--- config.mk ---
export PLATFORM = ihp-sg13g2
export DESIGN_NAME = reg_lock_tracker
export DESIGN_NICKNAME = d
export VERILOG_FILES = /design/src/rtl/reg_lock_tracker.sv
export SDC_FILE = /design/constraint.sdc
export NUM_CORES = 1
export LEC_CHECK = 0
export BUFFER_PORTS_ARGS = -buffer_cell sg13g2_buf_4
export CORE_ASPECT_RATIO = 1.2
export CORE_MARGIN = 17
export CORE_UTILIZATION = 40
export CTS_CLUSTER_DIAMETER = 150
export DETAILED_ROUTE_END_ITERATION = 10
export GPL_ROUTABILITY_DRIVEN = 0
export REMOVE_ABC_BUFFERS = 1
export SLEW_MARGIN = 10
export SYNTH_ARGS = -nofsm -noshare
export SYNTH_HDL_FRONTEND = slang
export SYNTH_SLANG_ARGS = --single-unit
--- constraint.sdc ---
create_clock -name clk_i -period 3.2 [get_ports clk_i]
set_input_delay 0.64 -clock clk_i [delete_from_list [all_inputs] [get_ports clk_i]]
set_output_delay 0.64 -clock clk_i [all_outputs]
set_load 0.005 [all_outputs]
--- src/rtl/reg_lock_tracker.sv ---
// Register-lock scoreboard feeding reg_gnt_ckr: records issue locks, clears them on writeback,
// and forces all-locked during a blocking phase. Optional macro: REG_LOCK_TRACKER_WB_BYPASS_EN.
module reg_lock_tracker #(
  parameter int NR  = 32,
  parameter int NWB = 2
) (
  input  logic                              clk_i,
  input  logic                              arst_i,
  input  logic                              flush_i,
  input  logic                              issue_fire_i,
  input  logic                              issue_blocking_i,
  input  logic [NR-1:0]                     issue_locks_i,
  input  logic [NWB-1:0]                    wb_valid_i,
  input  logic [NWB*$clog2(NR)-1:0]         wb_rd_i,
  input  logic                              blk_done_i,
  output logic [NR-1:0]                     locks_o,
  output logic                              issue_ready_o,
  output logic                              busy_o,
  output logic                              wb_err_o
);

  localparam int RW = $clog2(NR);

  typedef enum logic {ST_RUN, ST_BLOCK} state_t;

  state_t          state_reg;
  logic [NR-1:0]   real_reg;
  logic [NR-1:0]   real_next;
  logic            err_reg;
  logic            ready_reg;

  logic [NWB-1:0][NR-1:0] port_mask;
  logic [NWB-1:0]         port_err;
  logic [NR-1:0]          wb_mask;
  logic [NR-1:0]          issue_mask;
  logic [NR-1:0]          new_mask;
  logic                   wb_hit_err;

  function automatic logic [NR-1:0] decode_rd(input logic valid, input logic [RW-1:0] rd);
    logic [NR-1:0] m;
    m = '0;
    for (int r = 0; r < NR; r++) begin
      if (valid && (rd == RW'(r))) m[r] = 1'b1;
    end
    return m;
  endfunction

  // An out-of-range index decodes to no bit and therefore also reports an error.
  for (genvar gi = 0; gi < NWB; gi++) begin : g_wb
    assign port_mask[gi] = decode_rd(wb_valid_i[gi], wb_rd_i[gi*RW +: RW]);
    assign port_err[gi]  = wb_valid_i[gi] && ((port_mask[gi] & real_reg) == '0);
  end

  always_comb begin
    wb_mask = '0;
    for (int k = 0; k < NWB; k++) wb_mask = wb_mask | port_mask[k];
    wb_mask[0] = 1'b0;
  end

  assign wb_hit_err = |port_err;

`ifdef REG_LOCK_TRACKER_WB_BYPASS_EN
  assign locks_o = (state_reg == ST_BLOCK) ? '1 : (real_reg & ~wb_mask);
`else
  assign locks_o = (state_reg == ST_BLOCK) ? '1 : real_reg;
`endif

  always_comb begin
    issue_mask    = issue_locks_i;
    issue_mask[0] = 1'b0;
    new_mask      = issue_mask & ~locks_o;
  end

  // Bits the issuing instruction asks for survive a same-cycle writeback: the new producer wins.
  assign real_next = (real_reg & ~(wb_mask & ~issue_mask)) | new_mask;

  assign issue_ready_o = ready_reg;
  assign busy_o        = (|real_reg) | (state_reg == ST_BLOCK);
  assign wb_err_o      = err_reg;

  always_ff @(posedge clk_i or posedge arst_i) begin
    if (arst_i) begin
      state_reg <= ST_RUN;
      real_reg  <= '0;
      err_reg   <= 1'b0;
      ready_reg <= 1'b1;
    end else if (flush_i) begin
      state_reg <= ST_RUN;
      real_reg  <= '0;
      err_reg   <= 1'b0;
      ready_reg <= 1'b1;
    end else begin
      err_reg <= err_reg | wb_hit_err;
      case (state_reg)
        ST_RUN: begin
          if (issue_fire_i && issue_blocking_i) begin
            real_reg  <= real_reg & ~wb_mask;
            state_reg <= ST_BLOCK;
            ready_reg <= 1'b0;
          end else if (issue_fire_i) begin
            real_reg <= real_next;
          end else begin
            real_reg <= real_reg & ~wb_mask;
          end
        end
        ST_BLOCK: begin
          real_reg <= real_reg & ~wb_mask;
          if (blk_done_i) begin
            state_reg <= ST_RUN;
            ready_reg <= 1'b1;
          end
        end
        default: begin
          state_reg <= ST_RUN;
          ready_reg <= 1'b1;
        end
      endcase
    end
  end

endmodule
--- ihp-sg13g2_excerpts/config.mk ---
# Some lines of ihp-sg13g2/config.mk
# The design's config.mk overrides what is set with ?=.
export DONT_USE_CELLS += \
sg13g2_lgcp_1 \
sg13g2_sighold \
sg13g2_slgcp_1 \
sg13g2_dfrbp_2
export MIN_ROUTING_LAYER    ?= Metal2
export MAX_ROUTING_LAYER    ?= Metal5
--- ihp-sg13g2_excerpts/tech.lef ---
# Some lines of ihp-sg13g2/lef/sg13g2_tech.lef
LAYER Metal1
  TYPE ROUTING ;
  DIRECTION HORIZONTAL ;
  PITCH 0.42 ;
  WIDTH 0.16 ;
END Metal1
LAYER Metal2
  TYPE ROUTING ;
  DIRECTION VERTICAL ;
  PITCH 0.48 ;
  WIDTH 0.20 ;
END Metal2
LAYER Metal3
  TYPE ROUTING ;
  DIRECTION HORIZONTAL ;
  PITCH 0.42 ;
  WIDTH 0.20 ;
END Metal3
LAYER Metal4
  TYPE ROUTING ;
  DIRECTION VERTICAL ;
  PITCH 0.48 ;
  WIDTH 0.20 ;
END Metal4
LAYER Metal5
  TYPE ROUTING ;
  DIRECTION HORIZONTAL ;
  PITCH 0.42 ;
  WIDTH 0.20 ;
END Metal5
# Some lines of ihp-sg13g2/lef/sg13g2_stdcell.lef
SITE CoreSite
  CLASS CORE ;
  SIZE 0.48 BY 3.78 ;
END CoreSite
--- ihp-sg13g2_excerpts/setRC.tcl ---
# Some lines of ihp-sg13g2/setRC.tcl
# kohm/um and pF/um, for estimates until the routed wires are extracted.
set_layer_rc -layer Metal2 -resistance 2.53519E-03 -capacitance 1.69121E-04
set_layer_rc -layer Metal3 -resistance 1.54329E-03 -capacitance 1.82832E-04
set_layer_rc -layer Metal4 -resistance 6.31424E-04 -capacitance 1.66454E-04
set_layer_rc -layer Metal5 -resistance 6.84051E-04 -capacitance 8.57431E-05
set_wire_rc -signal -resistance 2.07259E-03 -capacitance 1.73072E-04
set_wire_rc -clock -resistance 2.48603E-03 -capacitance 1.44812E-04
--- ihp-sg13g2_excerpts/cells.lib ---
/* Parts of the Liberty data used for synthesis and timing (excerpt, values as in the source). It
   holds, for a selection of cell families, the type with the most instances after synthesis of run
   1. Some cells of the worst setup path after synthesis of run 1 are included. Some of that path's
   arcs have their delay table, with only the index points near the path's slews and loads. Of an
   arc's conditions, only those that set its delay on the path are kept. Everything else is left
   out. */
/* ihp-sg13g2/lib/sg13g2_stdcell_typ_1p20V_25C.lib */
library (sg13g2_stdcell_typ_1p20V_25C) {
  delay_model : table_lookup;
  capacitive_load_unit (1,pf);
  leakage_power_unit : "1pW";
  time_unit : "1ns";
  voltage_unit : "1V";
  input_threshold_pct_fall : 50;
  input_threshold_pct_rise : 50;
  nom_temperature : 25;
  nom_voltage : 1.2;
  output_threshold_pct_fall : 50;
  output_threshold_pct_rise : 50;
  slew_lower_threshold_pct_fall : 20;
  slew_lower_threshold_pct_rise : 20;
  slew_upper_threshold_pct_fall : 80;
  slew_upper_threshold_pct_rise : 80;
  operating_conditions (sg13g2_stdcell_typ_1p20V_25C) {
    process : 1;
    temperature : 25;
    voltage : 1.2;
  }
  lu_table_template (TIMING_DELAY_7x7ds1) {
    variable_1 : input_net_transition;
    variable_2 : total_output_net_capacitance;
  }
  cell (sg13g2_a21oi_1) {
    area : 9.072;
    pin (Y) {
      direction : "output";
      function : "!((A1*A2)+B1)";
      timing () {
        related_pin : "B1";
        timing_sense : negative_unate;
        timing_type : combinational;
        when : "(A1 * !A2)";
        cell_fall (TIMING_DELAY_7x7ds1) {
          index_1 ("0.0966, 0.174");
          index_2 ("0.001, 0.0234, 0.039");
          values ( \
            "0.0440485, 0.120523, 0.158282", \
            "0.0556424, 0.155019, 0.199287" \
          );
        }
      }
    }
    pin (A1) {
      direction : "input";
      capacitance : 0.00301392;
    }
    pin (A2) {
      direction : "input";
      capacitance : 0.00304949;
    }
    pin (B1) {
      direction : "input";
      capacitance : 0.00287829;
    }
  }
  cell (sg13g2_a221oi_1) {
    area : 14.5152;
    pin (Y) {
      direction : "output";
      function : "!((A1*A2)+(B1*B2)+C1)";
      timing () {
        related_pin : "B1";
        timing_sense : negative_unate;
        timing_type : combinational;
        when : "(A1 * !A2 * B2 * !C1)";
        cell_fall (TIMING_DELAY_7x7ds1) {
          index_1 ("0.0966, 0.174");
          index_2 ("0.001, 0.0234");
          values ( \
            "0.0772352, 0.182867", \
            "0.0973099, 0.22022" \
          );
        }
      }
    }
    pin (A1) {
      direction : "input";
      capacitance : 0.00296655;
    }
    pin (A2) {
      direction : "input";
      capacitance : 0.00300247;
    }
    pin (B1) {
      direction : "input";
      capacitance : 0.00292453;
    }
    pin (B2) {
      direction : "input";
      capacitance : 0.00302059;
    }
    pin (C1) {
      direction : "input";
      capacitance : 0.0028559;
    }
  }
  cell (sg13g2_a22oi_1) {
    area : 10.8486;
    cell_leakage_power : 138.865;
    pin (Y) {
      direction : "output";
      function : "!((A1*A2)+(B1*B2))";
    }
    pin (A1) {
      direction : "input";
      capacitance : 0.00310361;
    }
    pin (A2) {
      direction : "input";
      capacitance : 0.00309569;
    }
    pin (B1) {
      direction : "input";
      capacitance : 0.00303787;
    }
    pin (B2) {
      direction : "input";
      capacitance : 0.00301539;
    }
  }
  cell (sg13g2_buf_8) {
    area : 23.5872;
    pin (X) {
      direction : "output";
      function : "A";
      timing () {
        related_pin : "A";
        timing_sense : positive_unate;
        timing_type : combinational;
        cell_fall (TIMING_DELAY_7x7ds1) {
          index_1 ("0.0186, 0.0966");
          index_2 ("0.001, 0.1872");
          values ( \
            "0.0630408, 0.128584", \
            "0.100198, 0.166951" \
          );
        }
      }
    }
    pin (A) {
      direction : "input";
      capacitance : 0.00856578;
    }
  }
  cell (sg13g2_dfrbpq_1) {
    area : 48.9888;
    cell_leakage_power : 510.516;
    pin (Q) {
      direction : "output";
      function : "IQ";
    }
    pin (CLK) {
      direction : "input";
      capacitance : 0.00276968;
    }
    pin (D) {
      direction : "input";
      capacitance : 0.00141962;
    }
    pin (RESET_B) {
      direction : "input";
      capacitance : 0.00508666;
    }
    ff (IQ,IQN) {
      clear : "RESET_B'";
      clocked_on : "CLK";
      next_state : "D";
    }
  }
  cell (sg13g2_nand3_1) {
    area : 9.072;
    pin (Y) {
      direction : "output";
      function : "!(A*B*C)";
      timing () {
        related_pin : "A";
        timing_sense : negative_unate;
        timing_type : combinational;
        cell_fall (TIMING_DELAY_7x7ds1) {
          index_1 ("0.0186, 0.0966");
          index_2 ("0.001, 0.0234");
          values ( \
            "0.0439296, 0.180243", \
            "0.0694206, 0.217081" \
          );
        }
      }
    }
    pin (A) {
      direction : "input";
      capacitance : 0.00287977;
    }
    pin (B) {
      direction : "input";
      capacitance : 0.00300949;
    }
    pin (C) {
      direction : "input";
      capacitance : 0.00297917;
    }
  }
  cell (sg13g2_nand4_1) {
    area : 10.8864;
    pin (Y) {
      direction : "output";
      function : "!(A*B*C*D)";
      timing () {
        related_pin : "C";
        timing_sense : negative_unate;
        timing_type : combinational;
        cell_rise (TIMING_DELAY_7x7ds1) {
          index_1 ("0.0186, 0.0966, 0.174");
          index_2 ("0.001, 0.0234");
          values ( \
            "0.0334166, 0.0978735", \
            "0.06469, 0.141592", \
            "0.0828102, 0.177369" \
          );
        }
      }
    }
    pin (A) {
      direction : "input";
      capacitance : 0.00287103;
    }
    pin (B) {
      direction : "input";
      capacitance : 0.00301034;
    }
    pin (C) {
      direction : "input";
      capacitance : 0.00302907;
    }
    pin (D) {
      direction : "input";
      capacitance : 0.00299934;
    }
  }
  cell (sg13g2_nor2_1) {
    area : 7.2576;
    cell_leakage_power : 82.9235;
    pin (Y) {
      direction : "output";
      function : "!(A+B)";
    }
    pin (A) {
      direction : "input";
      capacitance : 0.00304068;
    }
    pin (B) {
      direction : "input";
      capacitance : 0.00291906;
    }
  }
  cell (sg13g2_nor3_2) {
    area : 16.3296;
    pin (Y) {
      direction : "output";
      function : "!(A+B+C)";
      timing () {
        related_pin : "C";
        timing_sense : negative_unate;
        timing_type : combinational;
        cell_rise (TIMING_DELAY_7x7ds1) {
          index_1 ("0.0186, 0.0966, 0.174");
          index_2 ("0.001, 0.0468");
          values ( \
            "0.0462979, 0.253526", \
            "0.0695274, 0.282839", \
            "0.0837911, 0.313448" \
          );
        }
      }
    }
    pin (A) {
      direction : "input";
      capacitance : 0.00575969;
    }
    pin (B) {
      direction : "input";
      capacitance : 0.0057518;
    }
    pin (C) {
      direction : "input";
      capacitance : 0.00557185;
    }
  }
  cell (sg13g2_or2_1) {
    area : 9.072;
    cell_leakage_power : 114.895;
    pin (X) {
      direction : "output";
      function : "(A+B)";
    }
    pin (A) {
      direction : "input";
      capacitance : 0.00246875;
    }
    pin (B) {
      direction : "input";
      capacitance : 0.00229712;
    }
  }
}
# [Word-level counts from Yosys, hierarchy flattened]
# Cells that the tools add are included.
[op_classes] eq_ne=64 n_mux=78 n_reduce_logical=74 bitwise=15
[op_table] cell="AND 32 bit" count=6
[op_table] cell="== test 5 bit (second input constant)" count=32
[op_table] cell="2-to-1 mux 32 bit" count=4
[op_table] cell="inverter 32 bit" count=4
[op_table] cell="== test 5 x 4 -> 1 bit (second input constant)" count=16
[op_table] cell="2-to-1 mux 1 bit" count=71
[op_table] cell="logical AND 1 bit" count=67
[op_table] cell="logical NOT 32 bit" count=2
[op_table] cell="bitwise OR 32 bit" count=2
[op_table] cell="one-hot mux 32 bit (2 select lines)" count=1
[op_table] cell="== test 5 x 3 -> 1 bit (second input constant)" count=8
[op_table] cell="OR reduction 32 bit" count=1
[op_table] cell="== test 5 x 2 -> 1 bit (second input constant)" count=4
[op_table] cell="== test 5 x 1 -> 1 bit (second input constant)" count=2
[op_table] cell="logical NOT 5 bit" count=2
[op_table] cell="inequality test 3 bit (second input constant)" count=2
[op_table] cell="one-hot mux 1 bit (2 select lines)" count=2
[op_table] cell="bitwise OR 1 bit" count=2
[op_table] cell="AND reduction 2 bit" count=1
[op_table] cell="OR reduction 2 bit" count=1
[op_table] cell="inverter 1 bit" count=1
[word_totals] input_bits=50 reg_bits=35

# [Logic depth before layout (Yosys ltp)]
# Gate-level depths: netlist of run 1.
[logic_depth] word_depth=12 ltp_mapped=9 depth_no_buf=7

# [Least setup slack after synthesis of run 1]
# Ideal clock, no wire load.
[synth_path] path_kind="input to register" start="input port wb_rd_i[9]" end="register err_reg (netlist: wb_err_o)" setup_slack_ns=1.714 cell_stages=8 n_path_buf=1 setup_time_ns=0.125 required_time_ns=3.075 arrival_time_ns=1.360 path_cell_list="buf_8 > nand2b_2 > nor3_2 > a221oi_1 > a221oi_1 > a21oi_1 > nand4_1 > nand3_1"
[synth_via] elab_chain_len=9 word_cells_on_any_way=102
[synth_lines] item="from (decl)" line="14" text="input logic [NWB*$clog2(NR)-1:0] wb_rd_i,"
[synth_lines] item="== test 5 x 1 -> 1 bit, or another cell as far along" line="43" text="if (valid && (rd == RW'(r))) m[r] = 1'b1;"
[synth_lines] item="logical AND 1 bit" line="43"
[synth_lines] item="2-to-1 mux 1 bit" line="43"
[synth_lines] item="AND 32 bit *" line="51" text="assign port_err[gi] = wb_valid_i[gi] && ((port_mask[gi] & real_reg) == '0);"
[synth_lines] item="logical NOT 32 bit *" line="51"
[synth_lines] item="logical AND 1 bit *" line="51"
[synth_lines] item="OR reduction 2 bit *" line="60" text="assign wb_hit_err = |port_err;"
[synth_lines] item="bitwise OR 1 bit *" line="93" text="err_reg <= err_reg | wb_hit_err;"
[synth_lines] item="2-to-1 mux 1 bit *" line="87" text="end else if (flush_i) begin"
[synth_lines] item="to (signal assigned)" line="93"
[synth_lines] item="to (decl)" line="29" text="logic err_reg;"
# Mark *: on every way between the ends. The rest lies on a longest branch, timed or not.
# A chain may end at the register's enable or synchronous reset.

# [Final worst setup path of run 1]
[layout_path] start="register state_reg" end="output port busy_o"
[layout_via] elab_chain_len=1
[layout_lines] item="from (decl)" line="26" text="state_t state_reg;"
[layout_lines] item="from (signal assigned)" line="83" text="state_reg <= ST_RUN;"
[layout_lines] item="from (signal assigned)" line="88" text="state_reg <= ST_RUN;"
[layout_lines] item="from (signal assigned)" line="98" text="state_reg <= ST_BLOCK;"
[layout_lines] item="bitwise OR 1 bit" line="78" text="assign busy_o = (|real_reg) | (state_reg == ST_BLOCK);"
[layout_lines] item="to (decl)" line="18" text="output logic busy_o,"
# No other way between the ends.

# [The excerpt's cells in the synthesized netlist of run 1]
[synth_cells_by_type] cell="a22oi_1" count=78 area_um2=846.2
[synth_cells_by_type] cell="nor2_1" count=42 area_um2=304.8
[synth_cells_by_type] cell="dfrbpq_1" count=34 area_um2=1665.6
[synth_cells_by_type] cell="or2_1" count=33 area_um2=299.4
[synth_cells_by_type] cell="nand3_1" count=13 area_um2=117.9
[synth_cells_by_type] cell="a21oi_1" count=10 area_um2=90.7
[synth_cells_by_type] cell="buf_8" count=8 area_um2=188.7
[synth_cells_by_type] cell="nand4_1" count=8 area_um2=87.1
[synth_cells_by_type] cell="nor3_2" count=4 area_um2=65.3
[synth_cells_by_type] cell="a221oi_1" count=3 area_um2=43.5
[synth_cells_by_type] cell="types not in the excerpt (20)" count=114 area_um2=1108.6
[synth_cells_by_type] cell="all cells" count=347 area_um2=4817.9

# [Slew, load and delay along the worst setup path after synthesis of run 1]
# Ideal clock, no wire load.
[synth_launch] path_kind="input to register" input_arrival_ns=0.6400
[synth_path_arcs] cell="buf_8" arc="A to X" edges="fall to fall" in_slew_ns=0.0000 fanout=9 load_pF=0.0289 arc_delay_ns=0.0640 out_arrival_ns=0.7040
[synth_path_arcs] cell="nand2b_2" arc="A_N to Y" edges="fall to fall" in_slew_ns=0.0258 fanout=4 load_pF=0.0144 arc_delay_ns=0.1181 out_arrival_ns=0.8221
[synth_path_arcs] cell="nor3_2" arc="C to Y" edges="fall to rise" in_slew_ns=0.0576 fanout=5 load_pF=0.0155 arc_delay_ns=0.1246 out_arrival_ns=0.9467
[synth_path_arcs] cell="a221oi_1" arc="B1 to Y" edges="rise to fall" in_slew_ns=0.1362 fanout=1 load_pF=0.0030 arc_delay_ns=0.0975 out_arrival_ns=1.0442
[synth_path_arcs] cell="a221oi_1" arc="A2 to Y" edges="fall to rise" in_slew_ns=0.0804 fanout=1 load_pF=0.0030 arc_delay_ns=0.1601 out_arrival_ns=1.2043
[synth_path_arcs] cell="a21oi_1" arc="B1 to Y" edges="rise to fall" in_slew_ns=0.1092 fanout=1 load_pF=0.0029 arc_delay_ns=0.0528 out_arrival_ns=1.2571
[synth_path_arcs] cell="nand4_1" arc="C to Y" edges="fall to rise" in_slew_ns=0.0434 fanout=1 load_pF=0.0029 arc_delay_ns=0.0492 out_arrival_ns=1.3063
[synth_path_arcs] cell="nand3_1" arc="A to Y" edges="rise to fall" in_slew_ns=0.0412 fanout=1 load_pF=0.0014 arc_delay_ns=0.0540 out_arrival_ns=1.3603
[synth_path_end] arrival_time_ns=1.3603 required_time_ns=3.0745 setup_slack_ns=1.7143

==> summary.md, run 1 <==
| Metric | Value |
|---|---|
| Core area | about 12,000 µm² |
| DRT iter0 DRCs | about 210 |
| Synth warnings | 1 |
| Pwr/cell area | 172 nW/µm² |
| Grt total ovfl | 0 |
| Via count | 3,071 |
| DRC | 0 |
| Final Power | 1.05 mW |
| # setup viols final | 0 |
| Synth top area cells | dfrbpq_1 (35%), a22oi_1 (18%), nor2_1 (6.3%) |
| Fraction of layout cells with a size suffix above 1 | a little under a quarter |
| Unrepaired setup endpoints after global routing | false |
| First drt pass iteration count | 4 |
| Non-filler cells in the finished layout | 456 |
| Synth area leader | dfrbpq_1 |
| Setup Skew | 0.0130 ns |
| Area share of the largest cell type after synthesis | 34.6% |
| Post-DP Area | 5960 µm² |
| Number of clock sinks | 34 |
| Leakage power | 377 nW |
| CTS resizes | 0 |
| Vias in the first global route | approximately 3,100 |
| Main flop type after synthesis | dfrbpq_1 |
| Hold path depth | 2 |
| Rows | 31 |
| # hold bufs at CTS | 0 |
| Max-fanout violation count | 0 |
| IO Pins | 85 |
| Clock Tree Buf Depth | 2 |
| CP Capture Type | output pin |
| Die Wd | 134 µm |
| # H-tree levels | 3 |
| Storage cell area | 1670 µm² |
| Tap Count | 0 |
| Die Y | 154 µm |
| Syn Inst Count | 347 |
| Syn Area/Cell | 13.9 µm² |
| Die Footprint | between 20,000 and 25,000 µm² |
| Crit path kind | flop to output pin |
| Clock Latency Late Sink | approximately 0.24 ns |
| WL Metal4 | ~980 µm |
| WP data arrival | 1.19 ns |
| Commonest cells post-synth | a22oi_1 (78), nor2_1 (42), dfrbpq_1 (34) |
| Hold Path Class | flop to flop |
| Final Cycle Share | 57.3% |
| DPL Wire Length | 11.1 mm |
| Synthesized cell area | between 4000 and 5000 µm² |
| Setup crit start kind | flop |
| Count leader, synth | a22oi_1 |
| CTS tree | done |
| Post-CTS setup buffers | 0 |
| Setup TNS | 0 ns |
| CP max FO | 6 |
| Via density | between 6 and 7 |
| Ant. Diodes | 0 |
| Design area | 6120 µm² |
| VDD IR-drop max | 1.99 mV |
| IO Port Bufs | 83 |
| Final Hold Viols | 0 |
| Final Max Slew Viols | 0 |
| CTS root buf | buf_4 |
| Fillers | roughly 720 |
| Placed insts | around 440 |
| Total CTS buffers | 9 |
| Footprint of the multi-input gates | 2770 µm² |
| Post-synthesis sequential area ratio | 34.6% |
| Overall routed net length | between 10 and 15 mm |
| Worst-Margin Slew | 0.497 ns |
| Metal2 WL | 6.90 mm |
| Worst Reg-to-Reg Cells | 6 |
| Relative slew margins | 80.2% |
| Required @ worst endpoint | about 2.6 ns |
| Initial Util | 41.2% |
| First-pass GRT wire length | 21.3 mm |
| Area Overhead vs Synth | 26.9% |
| Post-DR wirelength/cell | roughly 30 µm |
| Max FFs per register | 31 |
| Clock period minus worst slack | between 1.5 and 2 ns |
| Max Cap Viol | 0 |
| Pin count of the biggest net entering global routing | 9 |
| Yosys reg bits | 34 |
| Top routing layer used | Metal5 |
| Yosys cell types | 30 |
| FMAX | around 550 MHz |
| Clock transition at path regs | 0.05 ns |
| Run status | complete, no violations |
| Metal3 WL post-DR | between 5 and 6 mm |
| Final #Nets | 502 |
| Antenna violations before repair | 0 |
| Final ANT Viol Nets | 0 |
| All-layer global routing usage | 9.27% |
-- cell families after synthesis --
kind of cell	count (synthesis)	synth area share (%)
mux	7	2.71
compound gates	102	22.5
buf+inv	35	8.02
simple gates	169	32.2
flops	34	34.6
-- layer usage --
metal | GRT usage, % | vias to the layer above
Metal1 | - | 1529
Metal2 | 23.3 | 1378
Metal3 | 14.2 | 156
Metal4 | 0.489 | 8
Metal5 | 0 | -
-- worst max-delay path: stages (launching register included) --
cell and delay [ns]:
dfrbpq_1 0.21, buf_1 0.15, or2_1 0.17, nor3_1 0.10, nand4_1 0.12, or2_1 0.13, buf_4 0.08
-- per-stage QoR --
| stage | setup slack (ns) | util, % | hold WS, ns |
|---|---|---|---|
| 3_3_place_gp | 1.32 | 50.9 | 0.323 |
| 6_report | 1.37 | 52.3 | 0.339 |
| 3_5_place_dp | 1.30 | 50.9 | 0.333 |
| 2_1_floorplan | 1.18 | - | 0.297 |
| 4_1_cts | 1.34 | 52.3 | 0.348 |
| 5_1_grt | 1.23 | 52.3 | 0.373 |
-- area by class of cell --
| cell class | count | share of cell area (%) |
|---|---|---|
| Multi-Input combinational cell | 278 | 45.2 |
| Inverter | 10 | 0.889 |
| Clock inverter | 6 | 0.534 |
| Sequential cell | 34 | 27.2 |
| Clock buffer | 9 | 2.13 |
| Timing Repair Buffer | 119 | 24.0 |
-- cells in the final DEF, fill, tap and decap left out, drive strengths merged, types with 5 or more instances in the layout --
master,n
or2,33
nand3b,5
nand2b,9
nand3,13
nand2,8
inv,16
dfrbpq,34
and2,8
a21oi,10
nor4,8
buf,128
a22oi,78
nand4,8
nor2,48
nor2b,17
nor3,10
o21ai,10
mux2,7
-- path summary, 6_finish.rpt --
path | slack [ns] | startpoint | to
hold / removal | 0.34 | wb_err_o | wb_err_o
max in group asynchronous | 1.85 | arst_i | real_reg[10]
min in group asynchronous | 0.61 | arst_i | issue_ready_o
setup reg to reg | 1.68 | state_reg | real_reg[29]
setup / recovery | 1.37 | state_reg | busy_o
hold reg to reg | 0.34 | wb_err_o | wb_err_o
-- report_power, final --
group | total, mW | switching, mW | internal [mW]
clock network | 0.218 | 0.109 | 0.109
registers | 0.623 | 0.0216 | 0.601
logic | 0.210 | 0.0947 | 0.115
total | 1.05 | 0.225 | 0.825
(Power assumes the default switching activity.)
==> inputs of run 2 (changes only) <==
- PLACE_DENSITY: unset -> 0.66
- clock period: 3.2 -> 1.6 ns (I/O delays scaled with it)
==> run 2 against run 1 <==
  * Total power is 100% higher
  * Core utilization is 0.90 points higher
  * Sequential share of layout area is 0.46 points lower
  * Count of clock-buffer cells in the layout stayed put
  * Sequential power is 100% higher
  * Wire length is 0.36% lower
  * Worst hold slack worse by 0.097 ns
  * First-iteration DRC count is 31% higher
  * Global-route usage is 0.18 points lower
==> summary.md, run 2 (same netlist as run 1, synthesis figures left out) <==
| Metric | Value |
|---|---|
| Area Overhead vs Synth | 29.1% |
| Most common cell after layout, fill and taps aside | buf_4 |
| Max Cap Viol | 0 (unchanged) |
| Tap Count | 0 (unchanged) |
| CTS root buf | buf_4 |
| DRC | 0 (unchanged) |
| WP data arrival | 1.07 ns (-0.12 ns) |
| Setup TNS | 0 ns (unchanged) |
| Most frequent cells in the layout | buf_4 (93), a22oi_1 (78), buf_1 (45), nor2_1 (42), dfrbpq_1 (34) |
| Die Footprint | 20,700 µm² (unchanged) |
| Ant. Diodes | 0 (unchanged) |
| Final Max Slew Viols | 0 (unchanged) |
| Number of clock sinks | 34 (unchanged) |
| # hold bufs at CTS | 0 (unchanged) |
| CTS tree | done |
| Pwr/cell area | 337 nW/µm² (+96%) |
| CP Capture Type | output pin |
| Grt total ovfl | 0 (unchanged) |
| IO Pins | 85 (unchanged) |
| Rows | 31 (unchanged) |
| Setup Skew | 0.00957 ns (-0.00348 ns) |
| Final Hold Viols | 0 (unchanged) |
| Antenna violations before repair | 0 (unchanged) |
| All-layer global routing usage | 9.09% (-0.18 points) |
| Fraction of layout cells with a size suffix above 1 | 23.7% (about the same) |
| Metal2 WL | 6.91 mm (+0.25%) |
| VDD IR-drop max | 2.82 mV (+42%) |
| FMAX | 719 MHz |
| Unrepaired setup endpoints after global routing | false |
| Final Cycle Share | 86.9% |
| DRT iter0 DRCs | 281 (+31%) |
| Worst-Margin Slew | 0.250 ns (-0.248 ns) |
| CP max FO | 5 (-1) |
| IO Port Bufs | 83 (unchanged) |
| Via density | 6.56 (-2.6%) |
| Clock transition at path regs | 0.05 ns (about the same) |
| Vias in the first global route | 3,011 (-3.6%) |
| First drt pass iteration count | 7 (+3) |
| Run status | complete, no violations |
| Clock Tree Buf Depth | 2 (unchanged) |
| Overall routed net length | 13.7 mm (-0.36%) |
| Post-DR wirelength/cell | 29.3 µm (-3.1%) |
| Core area | 11,700 µm² (unchanged) |
| Die Wd | 134 µm (unchanged) |
| Clock period minus worst slack | 1.39 ns |
| Die Y | 154 µm (unchanged) |
| Pin count of the biggest net entering global routing | 9 (unchanged) |
| First-pass GRT wire length | 20.6 mm (-2.9%) |
| Setup crit start kind | flop |
| Crit path kind | flop to output pin |
| DPL Wire Length | 11.2 mm (+1.5%) |
| Leakage power | 364 nW (-3.6%) |
| Via count | 3,078 (+0.23%) |
| Final ANT Viol Nets | 0 (unchanged) |
| Required @ worst endpoint | 1.28 ns (-1.28 ns) |
| Hold Path Class | primary input to flop |
| Max FFs per register | 31 (unchanged) |
| Initial Util | 41.2% (unchanged) |
| WL Metal4 | 1.02 mm (+3.7%) |
| Clock Latency Late Sink | 0.24 ns (about the same) |
| # H-tree levels | 3 (unchanged) |
| Relative slew margins | 90.0% (+9.9 points) |
| Final #Nets | 515 (+2.6%) |
| CTS resizes | 0 (unchanged) |
| Post-CTS setup buffers | 0 (unchanged) |
| Total CTS buffers | 9 (unchanged) |
| Metal3 WL post-DR | 5.73 mm (-1.9%) |
| # setup viols final | 0 (unchanged) |
| Final Power | 2.10 mW (+100%) |
| Max-fanout violation count | 0 (unchanged) |
==> run 2: changes by cell type in the layout (fill, tap and decap cells not counted) <==
cell	delta
buf_2	+2
buf_4	+1
buf_1	+10
==> run 2: through the flow <==
step | instance area, µm² | cells | worst slack, ns | hold WS [ns] | utilization, %
final | 6230 | 469 | 0.210 | 0.242 | 53.2
after global routing | 6230 | 469 | 0.111 | 0.221 | 53.2
after CTS | 6230 | 469 | 0.190 | 0.229 | 53.2
after detailed placement | 6060 | 454 | 0.211 | 0.331 | 51.8
after global placement | 6060 | 454 | 0.206 | 0.325 | 51.8
after floorplan | 4490 | 322 | -0.184 | 0.297 | -
==> run 2: final cells by class <==
type	instances	area, µm²
Fill cell	753	5470
Multi-Input combinational cell	278	2770
Sequential cell	34	1670
Timing Repair Buffer	132	1570
Clock buffer	9	131
Inverter	10	54.4
Clock inverter	6	32.7
==> run 2: worst paths after layout <==
path / from / endpoint / slack (ns) / cells after the start
max in group asynchronous: arst_i / real_reg[13] / 0.78 / 4
max: real_reg[12] / busy_o / 0.21 / 4
min: flush_i / real_reg[19] / 0.24 / 2
max reg2reg: state_reg / real_reg[15] / 0.53 / 5
min reg2reg: wb_err_o / wb_err_o / 0.33 / 2
min in group asynchronous: arst_i / state_reg / 0.39 / 2
==> run 2: per-layer routing <==
metal | up-vias | global-route usage, % | part of all wire, %
Metal5 | - | 0 | 0.53
Metal4 | 9 | 0.712 | 7.4
Metal3 | 144 | 13.6 | 42
Metal2 | 1370 | 23.1 | 50
Metal1 | 1555 | - | -
==> run 2: report_power, final <==
part | total, mW | internal (mW) | switching [mW]
Combinational | 0.424 | 0.234 | 0.189
Clock | 0.430 | 0.217 | 0.212
Sequential | 1.25 | 1.20 | 0.0422
==> run 2: critical path, cell delays in order (launching register included) <==
cell and delay (ns):
dfrbpq_1 0.24, nor4_1 0.19, nand4_1 0.19, or2_1 0.15, buf_4 0.08
==> inputs of run 3 (changes only) <==
- ABC_AREA: unset -> 1
- CORE_ASPECT_RATIO: 1.2 -> 0.5
- PLACE_DENSITY: 0.66 -> unset
- clock period: 1.6 -> 1.7 ns (I/O delays scaled with it)
==> run 3 against run 2 <==
  * Sequential cell count did not move
  * Clock skew down 0.0045 ns
  * Die area increased by 12%
  * Critical path type unchanged
==> summary.md, run 3 <==
| Metric | Value |
|---|---|
| Overall routed net length | 14.8 mm (+7.4%) |
| Placed insts | 560 (+23%) |
| # H-tree levels | 3 (unchanged) |
| Clock transition at path regs | 0.03 ns (-0.02 ns) |
| Unrepaired setup endpoints after global routing | false |
| Hold slack | 0.317 ns (+0.0743 ns) |
| Area share of the largest cell type after synthesis | 30.4% (-4.2 points) |
| CTS tree | done |
| Clock period minus worst slack | 1.47 ns |
| Total CTS buffers | 9 (unchanged) |
| Fillers | 813 (+8.0%) |
| Fraction of layout cells with a size suffix above 1 | 29.0% (+5.4 points) |
| Worst-Margin Slew | 0.296 ns (+0.0467 ns) |
| DRC | 0 (unchanged) |
| Final WS setup | 0.231 ns (+0.0216 ns) |
| Max FFs per register | 31 (unchanged) |
| Setup crit start kind | flop |
| Vias in the first global route | 3,634 (+21%) |
| Max-fanout violation count | 0 (unchanged) |
| Relative slew margins | 88.2% (-1.9 points) |
| Crit path kind | flop to output pin |
| WP data arrival | 1.13 ns (+0.06 ns) |
| IO Port Bufs | 83 (unchanged) |
| Final Max Slew Viols | 0 (unchanged) |
| # setup viols final | 0 (unchanged) |
| Clock Latency Late Sink | 0.17 ns (-0.07 ns) |
| CP Capture Type | output pin |
| Syn Inst Count | 461 (+33%) |
| Setup TNS | 0 ns (unchanged) |
| Non-filler cells in the finished layout | 575 (+23%) |
| Antenna violations before repair | 0 (unchanged) |
| Run status | complete, no violations |
| Yosys cell types | 25 (-17%) |
| CP max FO | 8 (+3) |
| Core area | 13,100 µm² (+12%) |
| Synth top area cells | dfrbpq_1 (30%), nand2_1 (17%), nand3_1 (7.5%) |
| Syn Area/Cell | 11.9 µm² (-15%) |
| Most frequent cells in the layout | nand2_1 (131), buf_4 (83), nand3_1 (45), a21oi_1 (41), dfrbpq_1 (34) |
| FMAX | 681 MHz |
| Via density | 5.74 (-13%) |
| Yosys reg bits | 34 (unchanged) |
| All-layer global routing usage | 8.84% (-0.25 points) |
| Storage cell area | 1670 µm² (unchanged) |
| Final Hold Viols | 0 (unchanged) |
| Footprint of the multi-input gates | 3380 µm² (+22%) |
| First-pass GRT wire length | 23.7 mm (+15%) |
| Leakage power | 416 nW (+14%) |
| CTS root buf | buf_8 |
| DPL Wire Length | 12.6 mm (+12%) |
| Final Cycle Share | 86.4% |
| Tap Count | 0 (unchanged) |
| Commonest cells post-synth | nand2_1 (131), nand3_1 (45), a21oi_1 (41) |
| Hold Path Class | flop to flop |
| Count leader, synth | nand2_1 |
| Pwr/cell area | 317 nW/µm² (-6.0%) |
| Setup Skew | 0.00510 ns (-0.00447 ns) |
| Grt total ovfl | 0 (unchanged) |
| Die Y | 117 µm (-24%) |
| Number of clock sinks | 34 (unchanged) |
| Pin count of the biggest net entering global routing | 9 (unchanged) |
| Post-DR wirelength/cell | 25.7 µm (-12%) |
| Die Footprint | 23,300 µm² (+12%) |
| Post-CTS setup buffers | 0 (unchanged) |
| Initial Util | 41.8% (+0.57 points) |
| Post-DP Area | 6740 µm² (+11%) |
| First drt pass iteration count | 4 (-3) |
| Synth warnings | 1 (unchanged) |
| Main flop type after synthesis | dfrbpq_1 |
| Rows | 21 (-32%) |
| Area Overhead vs Synth | 27.6% |
| Final #Nets | 621 (+21%) |
| Required @ worst endpoint | 1.36 ns (+0.08 ns) |
| DP Worst Slack | 0.264 ns (+0.0530 ns) |
| Synthesized cell area | 5480 µm² (+14%) |
| Ant. Diodes | 0 (unchanged) |
| Synth area leader | dfrbpq_1 |
| Post-synthesis sequential area ratio | 30.4% (-4.2 points) |
| Final ANT Viol Nets | 0 (unchanged) |
| Design area | 6990 µm² (+12%) |
| IO Pins | 85 (unchanged) |
| Final Power | 2.21 mW (+5.5%) |
| Most common cell after layout, fill and taps aside | nand2_1 |
| VDD IR-drop max | 10.7 mV (+280%) |
| # hold bufs at CTS | 0 (unchanged) |
| DRT iter0 DRCs | 165 (-41%) |
| Final core occ | 53.3% (+0.098 points) |
| Via count | 3,299 (+7.2%) |
| Clock Tree Buf Depth | 2 (unchanged) |
| Die Wd | 199 µm (+49%) |
| CTS resizes | 0 (unchanged) |
| Max Cap Viol | 0 (unchanged) |
-- run 3: changes by cell type in the layout (fill, tap and decap cells not counted), sizes merged, moves of 14 or more --
| cell | change |
|---|---|
| nand2 | +147 |
| a22oi | -78 |
| nand3 | +32 |
| or2 | -32 |
| a21oi | +31 |
| inv | +29 |
| nand2b | +20 |
| nor3 | +18 |
| buf | -17 |
| nor2b | -14 |
-- run 3: logic make-up after synthesis --
group / share of synthesized area (%)
buffers and inverters: 7.79
AND/OR/NAND/NOR: 54.7
flip-flops: 30.4
AO/OA/AOI/OAI: 7.12
-- run 3: cell type report --
class	instances	share of cell area [%]
inverter	39	3.61
clock inverter	6	0.467
sequential	34	23.8
clock buffer	9	3.04
timing repair buffer	115	20.6
multi-input combinational	372	48.4
-- run 3: final timing paths --
| kind | startpoint | end | slack [ns] | depth (start not counted) |
|---|---|---|---|---|
| min reg2reg | issue_ready_o | issue_ready_o | 0.32 | 2 |
| max | state_reg | locks_o[10] | 0.23 | 6 |
| min | issue_ready_o | issue_ready_o | 0.32 | 2 |
| min in group asynchronous | arst_i | real_reg[25] | 0.60 | 3 |
| max reg2reg | state_reg | real_reg[17] | 0.64 | 5 |
| max in group asynchronous | arst_i | real_reg[19] | 0.77 | 4 |
-- run 3: worst max-delay path: stages, from the launching register on --
cell and delay, ns:
dfrbpq_1 0.20, inv_1 0.08, buf_1 0.15, buf_1 0.16, buf_1 0.18, nand2_1 0.09, buf_4 0.09
-- run 3: report_power, final --
group / internal, mW / switching (mW)
Sequential: 1.13 / 0.0330
Clock: 0.399 / 0.249
Combinational: 0.196 / 0.203
Total: 1.73 / 0.485
-- run 3: per-layer routing --
metal | share of wire [%] | vias up | wire (µm) | track usage [%]
Metal5 | 0.57 | - | 84 | 0.121
Metal4 | 1.5 | 6 | 228 | 0
Metal3 | 54 | 63 | 7980 | 17.2
Metal2 | 44 | 1478 | 6470 | 18.0
Metal1 | - | 1752 | - | -
